===== config.mk =====
export PLATFORM = asap7
export DESIGN_NAME = alu_exec_stage
export DESIGN_NICKNAME = d
export VERILOG_FILES = /design/src/rtl/alu_exec_stage.sv
export SDC_FILE = /design/constraint.sdc
export NUM_CORES = 1
export LEC_CHECK = 0
export BUFFER_PORTS_ARGS = -buffer_cell BUFx2_ASAP7_75t_R
export CAP_MARGIN = 20
export CORE_ASPECT_RATIO = 0.75
export CORE_MARGIN = 1.2
export CORE_UTILIZATION = 49
export CORNER = TC
export CTS_BUF_LIST = BUFx4_ASAP7_75t_R
export DETAILED_ROUTE_END_ITERATION = 10
export PLACE_DENSITY = 0.79
export SLEW_MARGIN = 40
export SYNTH_ARGS = -nofsm -noshare
export SYNTH_HDL_FRONTEND = slang
export SYNTH_SLANG_ARGS = --single-unit

===== constraint.sdc =====
# times in ps, capacitances in fF
create_clock -name clk -period 760 [get_ports clk]
set_input_delay 190 -clock clk [delete_from_list [all_inputs] [get_ports clk]]
set_output_delay 190 -clock clk [all_outputs]
set_load 3 [all_outputs]

===== src/rtl/alu_exec_stage.sv =====
// -----------------------------------------------------------------------------
// alu_exec_stage
//   Execute-stage ALU for the MIPS datapath. Decodes the 4-bit operation code
//   from the ALU control unit, computes result / zero / overflow from two
//   operands, and holds them in a one-entry EX/MEM register with a
//   valid/ready handshake, stall back-pressure and flush.
//
// Ports
//   clk          : clock, all state updates on the rising edge
//   reset        : synchronous active-high clear of the whole stage
//   in_valid     : upstream (ID/EX) presents an operation
//   in_ready     : stage can take an operation this cycle (combinational)
//   ALUoperation : operation code from ALU control
//   op_a, op_b   : operands (rs value; rt value or sign-extended immediate)
//   dest_in      : destination register index, passed through
//   flush        : drop the held entry and the incoming op (mispredict)
//   out_valid    : result register holds a valid entry
//   out_ready    : downstream (MEM) takes the entry this cycle
//   result       : registered ALU result
//   zero         : registered (result == 0), used for beq
//   overflow     : registered signed overflow (ADD/SUB only)
//   dest_out     : registered destination index
// -----------------------------------------------------------------------------
module alu_exec_stage #(
  parameter int WIDTH  = 32,
  parameter int DEST_W = 5
) (
  input  logic              clk,
  input  logic              reset,
  input  logic              in_valid,
  output logic              in_ready,
  input  logic [3:0]        ALUoperation,
  input  logic [WIDTH-1:0]  op_a,
  input  logic [WIDTH-1:0]  op_b,
  input  logic [DEST_W-1:0] dest_in,
  input  logic              flush,
  output logic              out_valid,
  input  logic              out_ready,
  output logic [WIDTH-1:0]  result,
  output logic              zero,
  output logic              overflow,
  output logic [DEST_W-1:0] dest_out
);

  typedef enum logic [3:0] {
    OP_AND = 4'b0000,
    OP_OR  = 4'b0001,
    OP_ADD = 4'b0010,
    OP_SUB = 4'b0110,
    OP_SLT = 4'b0111,
    OP_NOR = 4'b1100
  } alu_op_e;

  alu_op_e           op;
  logic [WIDTH-1:0]  sum;
  logic [WIDTH-1:0]  diff;
  logic              add_ovf;
  logic              sub_ovf;
  logic              slt_bit;
  logic [WIDTH-1:0]  alu_res;
  logic              alu_ovf;
  logic              accept;

  logic              valid_q,    valid_d;
  logic [WIDTH-1:0]  result_q,   result_d;
  logic              zero_q,     zero_d;
  logic              overflow_q, overflow_d;
  logic [DEST_W-1:0] dest_q,     dest_d;

  // Codes outside the enum fall to the default arm of the decode below.
  assign op   = alu_op_e'(ALUoperation);
  assign sum  = op_a + op_b;
  assign diff = op_a - op_b;

  // Signed overflow from operand and result sign bits.
  assign add_ovf = (op_a[WIDTH-1] == op_b[WIDTH-1]) && (sum[WIDTH-1]  != op_a[WIDTH-1]);
  assign sub_ovf = (op_a[WIDTH-1] != op_b[WIDTH-1]) && (diff[WIDTH-1] != op_a[WIDTH-1]);

  // True signed less-than: the difference sign is inverted exactly when the
  // subtraction overflowed.
  assign slt_bit = diff[WIDTH-1] ^ sub_ovf;

  // NOTE: every signal written in an always_comb gets a default first, so no
  // path leaves it unassigned and no latch is inferred.
  always_comb begin
    alu_res = '0;
    alu_ovf = 1'b0;
    case (op)
      OP_AND:  alu_res = op_a & op_b;
      OP_OR:   alu_res = op_a | op_b;
      OP_ADD:  begin alu_res = sum;  alu_ovf = add_ovf; end
      OP_SUB:  begin alu_res = diff; alu_ovf = sub_ovf; end
      OP_SLT:  alu_res = {{(WIDTH-1){1'b0}}, slt_bit};
      OP_NOR:  alu_res = ~(op_a | op_b);
      default: begin alu_res = '0; alu_ovf = 1'b0; end
    endcase
  end

  // Only combinational output->input path: room exists when empty or draining.
  assign in_ready = !valid_q || out_ready;
  assign accept   = in_valid && in_ready && !flush;

  always_comb begin
    valid_d    = valid_q;
    result_d   = result_q;
    zero_d     = zero_q;
    overflow_d = overflow_q;
    dest_d     = dest_q;
    if (flush) begin
      // Data registers hold; only the valid bit is killed.
      valid_d = 1'b0;
    end else if (accept) begin
      // Covers simultaneous drain+accept: new entry replaces the old one.
      valid_d    = 1'b1;
      result_d   = alu_res;
      zero_d     = (alu_res == '0);
      overflow_d = alu_ovf;
      dest_d     = dest_in;
    end else if (out_ready) begin
      valid_d = 1'b0;
    end
  end

  // NOTE: state is updated with non-blocking assignments so every flop samples
  // pre-edge values regardless of statement order.
  always_ff @(posedge clk) begin
    if (reset) begin
      // NOTE: the data registers are reset too, not just the valid bit, since
      // they are visible on the outputs and must read 0 after reset.
      valid_q    <= 1'b0;
      result_q   <= '0;
      zero_q     <= 1'b0;
      overflow_q <= 1'b0;
      dest_q     <= '0;
    end else begin
      valid_q    <= valid_d;
      result_q   <= result_d;
      zero_q     <= zero_d;
      overflow_q <= overflow_d;
      dest_q     <= dest_d;
    end
  end

  assign out_valid = valid_q;
  assign result    = result_q;
  assign zero      = zero_q;
  assign overflow  = overflow_q;
  assign dest_out  = dest_q;

endmodule


==> flow_summary.ini, run 1 <==
[synthesis]
synthFlopType = DFFHQNx1
ys_async_sr_fraction = 0
yosysSeqAreaShare = 0.0980
synthesis.nets = 1156
ys_seq_elements = 40
syn_area_per_cell_um2 = 0.111
yosysUniqueCellTypes = 52
yosysWarningCount = 1
netlist_instances = 1076
synth_area_um2 = 119

[cells_and_area]
area_growth_pct = 6.23
multi_input_area_um2 = 95.7
seqCellArea_um2 = 11.7
layout_commonest_cell = INVx1
final_area_um2 = 126
stdcell_count = 1242
utilization = 0.533
final_nets = 1223
diodes = 0
final_cell_mix = INVx1 (121), BUFx2 (118), AO21x1 (96)
final_layout_size_suffix_gt1_frac = 0.465
fillers = 1284

[placed_design]
hpwl_um = 2640
dpl_cell_area_um2 = 126
port_buffers = 118
dp.cells = 1232
gp_routability_congestion = 0.646

[hold_path]
hp-class = reg -> reg
hold-path-endpoint = overflow$_SDFFE_PP0P_
hold_start = overflow$_SDFFE_PP0P_
min_path_cells = 1

[critical_path]
critPathLaunchType = input pin
critPathKind = in -> reg
r2r-end = zero$_SDFFE_PP0P_
cp_max_fo = 8
r2r_start = out_valid$_SDFFE_PP0P_
crit_required_ps = 803
arrival_ps = 639
crit_path_end_kind = flip-flop
reg2reg_slack_ps = 351
reg2reg_depth = 10

[drt]
ant_nets = 0
drt-total-wl_um = 3180
first_pass_iters = 4
vias = 10692
routedWlPerCell_um = 2.56
dr.first_iter.drc_count = 282
via_per_inst = 8.61
drc = 0

[run_status]
status = completed

[timing]
worst_pin_slew_ps = 132
setup_viol = 0
fin_setup_tns_ps = 0
slew_viol_final = 0
grt_setup_unrepaired = false
finalCritPeriodShare = 0.785
hold_violations = 0
timing.hold.ws_ps = 59.2
fmax_ghz = 1.68
fin_crit_ps = 597
slew_headroom = 0.587
finClkSkew_ps = 3.66

[floorplan]
initial_core_util = 0.502
die_area_um2 = 324
fp.dieW_um = 20.4
boundaryPins = 119
fp-row-count = 49
core_um2 = 237
die_h_um = 15.9

[power]
leakage_nw = 101
power_density_mw_per_mm2 = 2390
ir_worst_vdd_mv = 1.11

[clock_tree]
cts_setup_buffers = 0
clockBufferDepth = 2
cts_inserted_buffers = 5
clock-sinks = 40
clk_latency_ps = 56
path_clk_slew_ps = 24
cts.repair.resized = 0
cts_htree_levels = 2
cts_root_buf = BUFx4
hold_buffers = 0
cts_tree = done

[global_routing]
track_usage = 0.114
grt_pass1_wl_um = 4780
gr-total-overflow = 0
grt_pass1_vias = 9052
grt_max_degree = 35

[job]
cap_viol_max_count = 0
-- per-layer routing --
| layer | vias to the layer above | routed length, um | global-route usage |
|---|---|---|---|
| M6 | 0 | 1 | 0 |
| M5 | 2 | 73 | 0.0165 |
| M7 | - | 0 | 0 |
| M2 | 5612 | 1200 | 0.301 |
| M3 | 1002 | 1280 | 0.193 |
| M4 | 75 | 624 | 0.0469 |
| M1 | 4001 | - | - |
-- cell families after synthesis --
group | after synthesis | share of synthesized area
flops | 40 | 0.0980
buf+inv | 196 | 0.0980
compound gates | 344 | 0.353
xor+xnor | 70 | 0.0944
simple gates | 362 | 0.284
fa+ha+maj | 64 | 0.0720
-- cells in the mapped netlist, types with 17 or more instances --
| library cell | count | area, um2 |
|---|---|---|
| AND3x1 | 40 | 3.50 |
| AO221x1 | 20 | 2.92 |
| OA211x2 | 60 | 7.00 |
| INVx1 | 121 | 5.29 |
| XOR2x2 | 23 | 3.69 |
| NOR2x1 | 34 | 2.97 |
| AO32x1 | 21 | 2.45 |
| MAJx2 | 60 | 7.87 |
| OR3x1 | 43 | 3.76 |
| DFFHQNx1 | 40 | 11.7 |
| BUFx2 | 52 | 3.79 |
| AND4x1 | 20 | 2.04 |
| XNOR2x2 | 46 | 7.38 |
| OR2x2 | 23 | 2.01 |
| OA21x2 | 47 | 4.80 |
| AO21x1 | 96 | 8.40 |
| AND2x2 | 93 | 8.14 |
| NAND2x1 | 71 | 6.21 |
| AOI221x1 | 17 | 3.47 |
-- worst max path at each step --
| stage | start | end | slack (ps) |
|---|---|---|---|
| after floorplan | op_b[0] | zero$_SDFFE_PP0P_ | 125 |
| after global placement | op_a[0] | zero$_SDFFE_PP0P_ | 110 |
| after detailed placement | op_a[0] | zero$_SDFFE_PP0P_ | 104 |
| after CTS | op_a[0] | zero$_SDFFE_PP0P_ | 166 |
| after global routing | op_a[0] | zero$_SDFFE_PP0P_ | 154 |
| final | op_a[0] | zero$_SDFFE_PP0P_ | 163 |
-- layout make-up --
class,instances,share of cell area
Timing Repair Buffer,135,0.0809
Clock inverter,3,0.00150
Inverter,121,0.0418
Clock buffer,5,0.00403
Sequential cell,40,0.0922
Tap cell,98,0.0226
Multi-Input combinational cell,840,0.757
-- sequential cells by signal, summed over array words and instances (netlist names) --
register / count
overflow: 1
result: 32
zero: 1
dest_out: 5
out_valid: 1
-- report_power, final --
group	leakage, nW	internal [W]	switching (W)
logic	91.6	0.0000927	0.000106
registers	8.97	0.0000671	0.00000154
clock network	0.776	0.0000131	0.0000206
-- metrics by stage --
| stage | setup slack [ps] | power, W |
|---|---|---|
| after global placement | 110 | 0.000265 |
| after CTS | 166 | 0.000299 |
| after global routing | 154 | 0.000310 |
| after detailed placement | 104 | 0.000267 |
| final | 163 | 0.000302 |
| after floorplan | 125 | 0.000239 |
-- critical path, cell delays in order --
cell,delay [ps]
BUFx2,23
INVx1,22
AND2x2,29
FAx1,18
INVx1,22
MAJx2,31
AO211x2,31
AO31x2,34
OA21x2,31
OA211x2,26
OA211x2,28
AND5x1,44
AND5x2,40
AND5x1,38
AO32x2,29
Note: power is estimated with default switching activity, not from simulation.
==> run 2: changes to the inputs <==
- clock period: 760 -> 555 ps (I/O delays scaled with it)
==> run 2 against run 1 <==
Combinational power up 50%. Global-route usage increased by 0.30 points. Sequential share of layout area shrank 0.61 points. Design area grew 7.1%. Core utilization grew 3.8 points. First-iteration DRC count up 15%. Sequential power is 37% higher. Critical path type unchanged. Clock power grew 34%. Sequential cell count unchanged. Clock skew decreased by 1.4 ps. Register-to-register slack got worse by 210 ps.
==> flow_summary.ini, run 2 (synthesis results as in run 1) <==
[timing]
slew_viol_final = 0
fin_setup_tns_ps = 0
grt_setup_unrepaired = false
fmax_ghz = 1.93
setup_viol = 0
fin_crit_ps = 517
hold_violations = 0
slew_headroom = 0.548
finalCritPeriodShare = 0.931
worst_pin_slew_ps = 145
finClkSkew_ps = 2.21

[power]
ir_worst_vdd_mv = 1.31
leakage_nw = 114
power_density_mw_per_mm2 = 3230

[critical_path]
path_cells = BUFx2, INVx1, AND2x2, FAx1, INVx1, MAJx2, AO211x2, AO31x2, OA21x2, OA211x2, OA211x2, AND5x1, AND5x2, AND5x1, AO32x2
crit_path_top_delay_cell = AND5x2
cp_max_fo = 8
critPathKind = in -> reg
crit_family = compound AO/OA/AOI/OAI gates
crit_required_ps = 598
arrival_ps = 560
critPathLaunchType = input pin
reg2reg_slack_ps = 146
path_buf_inv = 3
crit_path_end_kind = flip-flop
r2r_start = out_valid$_SDFFE_PP0P_
critPathMaxStageDelay_ps = 40
reg2reg_depth = 10
r2r-end = zero$_SDFFE_PP0P_

[floorplan]
die_h_um = 15.9
core_um2 = 237
fp-row-count = 49
initial_core_util = 0.502
boundaryPins = 119
die_area_um2 = 324
fp.dieW_um = 20.4

[cells_and_area]
final_layout_size_suffix_gt1_frac = 0.507
final_nets = 1320
layout_commonest_cell = INVx1
diodes = 0
utilization = 0.571
area_growth_pct = 13.8
largest_reg_flops = 32
final_cell_mix = INVx1 (121), BUFx2 (118), BUFx3 (104)

[global_routing]
grt_max_degree = 26
gr-total-overflow = 0
grt_pass1_wl_um = 4940
grt_pass1_vias = 9524
track_usage = 0.117

[clock_tree]
cts_setup_buffers = 0
cts_root_buf = BUFx4
hold_buffers = 0
cts_tree = done
clock-sinks = 40
cts_inserted_buffers = 5
cts_htree_levels = 2
clk_latency_ps = 55
cts.repair.resized = 0
path_clk_slew_ps = 24
clockBufferDepth = 2

[hold_path]
hold-path-endpoint = result[10]$_SDFFE_PP0P_
min_path_cells = 1
hold_start = result[10]$_SDFFE_PP0P_
hp-class = reg -> reg

[placed_design]
hpwl_um = 2780
gp_routability_congestion = 0.648
port_buffers = 118

[drt]
drc = 0
routedWlPerCell_um = 2.45
ant_nets = 0
drt-total-wl_um = 3280
via_per_inst = 8.37
dr.first_iter.drc_count = 324
vias = 11213
first_pass_iters = 4

[job]
cap_viol_max_count = 0

[run_status]
status = completed
==> run 2: layer usage <==
layer | GRT usage | wire length, um | share of wire | up-vias
M1 | - | - | - | 4195
M2 | 0.303 | 1220 | 0.37 | 5979
M3 | 0.207 | 1360 | 0.42 | 968
M4 | 0.0441 | 619 | 0.19 | 67
M5 | 0.0157 | 70 | 0.021 | 4
M6 | 0 | 2 | 0.00061 | 0
M7 | 0 | 0 | 0 | -
==> run 2: worst max-delay path by stage <==
stage | from | to | slack (ps) | cells after the start
floorplan | op_b[0] | zero$_SDFFE_PP0P_ | 0.2 | 14
global placement | op_a[0] | zero$_SDFFE_PP0P_ | -18 | 15
detailed placement | op_a[0] | zero$_SDFFE_PP0P_ | -22 | 15
CTS | op_a[0] | zero$_SDFFE_PP0P_ | 41 | 15
global route | op_a[0] | zero$_SDFFE_PP0P_ | 29 | 15
finish | op_a[0] | zero$_SDFFE_PP0P_ | 38 | 15
==> run 2: layout make-up <==
cell class | instances | area [um2]
fillers | 1311 | 102
multi-input cells | 840 | 95.8
repair buffers | 232 | 19.2
flip-flops and latches | 40 | 11.7
inverters | 121 | 5.29
well taps | 98 | 2.86
clock buffers | 5 | 0.510
clock inverters | 3 | 0.175
==> run 2: through the flow <==
stage / cell area (um2) / hold slack (ps) / total power [W] / setup slack (ps) / cells
after floorplan: 119 / 56.4 / 0.000327 / 0.216 / 1076
after global placement: 135 / 58.8 / 0.000388 / -18.1 / 1331
after detailed placement: 135 / 60.5 / 0.000392 / -22.4 / 1331
after CTS: 135 / 60.6 / 0.000434 / 40.8 / 1339
after global routing: 135 / 62.6 / 0.000450 / 29.0 / 1339
final: 135 / 59.9 / 0.000437 / 38.2 / 1339
==> run 2: power breakdown <==
| part | total (W) | switching [W] | internal, W | leakage (nW) |
|---|---|---|---|---|
| clock network | 0.0000453 | 0.0000275 | 0.0000177 | 0.750 |
| logic | 0.000298 | 0.000151 | 0.000147 | 104 |
| registers | 0.0000940 | 0.00000208 | 0.0000919 | 8.97 |
==> run 3: changes to the inputs <==
- clock period: 555 -> 668 ps (I/O delays scaled with it)
==> run 3 against run 2 <==
Worst setup slack gained 55 ps. Hold slack worse by 1.7 ps. First-iteration DRC count shrank 11%. Die area is the same. Sequential cell count is the same. Register-to-register slack gained 110 ps. Global-route usage shrank 0.28 points. Core utilization shrank 3.8 points. Sequential share of layout area up 0.62 points.
==> flow_summary.ini, run 3 (synthesis results as in run 1) <==
[run_status]
status = completed

[clock_tree]
cts_setup_buffers = 0
cts_tree = done
cts.repair.resized = 0
path_clk_slew_ps = 24
cts_root_buf = BUFx4
hold_buffers = 0
clockBufferDepth = 2
clock-sinks = 40
clk_latency_ps = 55
cts_inserted_buffers = 5
cts_htree_levels = 2

[drt]
routedWlPerCell_um = 2.60
vias = 10699
dr.first_iter.drc_count = 287
via_per_inst = 8.63
drc = 0
drt-total-wl_um = 3220
ant_nets = 0
first_pass_iters = 4

[critical_path]
cp-startpoint = op_a[0]
critPathLaunchType = input pin
cp_max_fo = 8
reg2reg_slack_ps = 258
crit_path_end_kind = flip-flop
r2r-end = zero$_SDFFE_PP0P_
critPathKind = in -> reg
crit_required_ps = 711
cp-endpoint = zero$_SDFFE_PP0P_
r2r_start = out_valid$_SDFFE_PP0P_
arrival_ps = 618
reg2reg_depth = 10

[cells_and_area]
final_layout_size_suffix_gt1_frac = 0.464
layout_commonest_cell = INVx1
area_growth_pct = 6.17
final_cell_mix = INVx1 (121), BUFx2 (118), AO21x1 (96)
largest_reg_flops = 32
diodes = 0
final_nets = 1221

[placed_design]
port_buffers = 118
gp_routability_congestion = 0.643
hpwl_um = 2650

[floorplan]
initial_core_util = 0.502
boundaryPins = 119
fp.dieW_um = 20.4
die_area_um2 = 324
fp-row-count = 49
die_h_um = 15.9
core_um2 = 237

[timing]
fin_setup_tns_ps = 0
hold_violations = 0
finalCritPeriodShare = 0.861
fin_crit_ps = 575
slew_viol_final = 0
fmax_ghz = 1.74
finClkSkew_ps = 2.42
slew_headroom = 0.538
setup_viol = 0
grt_setup_unrepaired = false
worst_pin_slew_ps = 148
timing.hold.ws_ps = 58.3

[global_routing]
grt_pass1_vias = 8999
grt_max_degree = 35
track_usage = 0.114
gr-total-overflow = 0
grt_pass1_wl_um = 4790

[power]
ir_worst_vdd_mv = 1.12
leakage_nw = 101
pwr-share-comb = 0.656
p_clk_frac = 0.117
internal_power_w = 0.000199
sequentialPowerShare = 0.226
switching_share = 0.423
power_density_mw_per_mm2 = 2730
power_switching_w = 0.000146

[hold_path]
hp-class = reg -> reg

[job]
cap_viol_max_count = 0
## run 3: cell count changes in the layout (fill, tap and decap cells not counted)
cell / previous run / this run
BUFx4: 5 / 6
AND2x4: 1 / 0
INVx3: 0 / 1
BUFx3: 104 / 11
INVx2: 3 / 1
BUFx4f: 0 / 1
BUFx6f: 10 / 3
AND2x2: 92 / 93
## run 3: area by class of cell
type	instances	area, um2
clock buffer	6	0.612
clock inverter	2	0.131
fill	1313	111
inverter	121	5.29
multi-input combinational	840	95.7
sequential	40	11.7
tap	98	2.86
timing repair buffer	133	10.1
## run 3: worst min-delay path by stage
stage	start	slack, ps	cells after the start	end
after floorplan	result[16]$_SDFFE_PP0P_	56	1	result[16]$_SDFFE_PP0P_
after global placement	result[16]$_SDFFE_PP0P_	59	1	result[16]$_SDFFE_PP0P_
after detailed placement	overflow$_SDFFE_PP0P_	59	1	overflow$_SDFFE_PP0P_
after CTS	overflow$_SDFFE_PP0P_	59	1	overflow$_SDFFE_PP0P_
after global routing	overflow$_SDFFE_PP0P_	62	1	overflow$_SDFFE_PP0P_
final	overflow$_SDFFE_PP0P_	58	1	overflow$_SDFFE_PP0P_
## run 3: critical path, stage by stage
cell     delay (ps)
BUFx2            23
INVx1            22
AND2x2           30
FAx1             18
INVx1            23
MAJx2            32
AO211x2          31
AO31x2           33
OA21x2           30
OA211x2          26
OA211x2          29
AND5x1           44
AND5x2           40
AND5x1           38
AO32x2           29
## run 3: power by group through the flow
stage / combinational [W] / sequential, W / clock, W
2_1_floorplan: 0.000191 / 0.0000808 / 0
3_3_place_gp: 0.000221 / 0.0000809 / 0
3_5_place_dp: 0.000223 / 0.0000810 / 0
4_1_cts: 0.000223 / 0.0000781 / 0.0000406
5_1_grt: 0.000234 / 0.0000783 / 0.0000423
6_report: 0.000226 / 0.0000781 / 0.0000404
## run 3: through the flow
| step | cell area [um2] | setup slack, ps | util | power (W) | std cells |
|---|---|---|---|---|---|
| 2_1_floorplan | 119 | 55.7 | - | 0.000272 | 1076 |
| 3_3_place_gp | 125 | 42.1 | 0.529 | 0.000302 | 1230 |
| 3_5_place_dp | 125 | 31.9 | 0.529 | 0.000304 | 1230 |
| 4_1_cts | 126 | 95.3 | 0.532 | 0.000342 | 1238 |
| 5_1_grt | 126 | 82.9 | 0.533 | 0.000355 | 1240 |
| 6_report | 126 | 92.9 | 0.533 | 0.000345 | 1240 |
## run 3: per-layer routing
metal | wire length [um] | global-route usage | up-vias
M2 | 1210 | 0.304 | 5663
M6 | 0 | 0 | 0
M3 | 1320 | 0.196 | 971
M1 | - | - | 3996
M5 | 69 | 0.0157 | 0
M4 | 619 | 0.0408 | 69
M7 | 0 | 0 | -
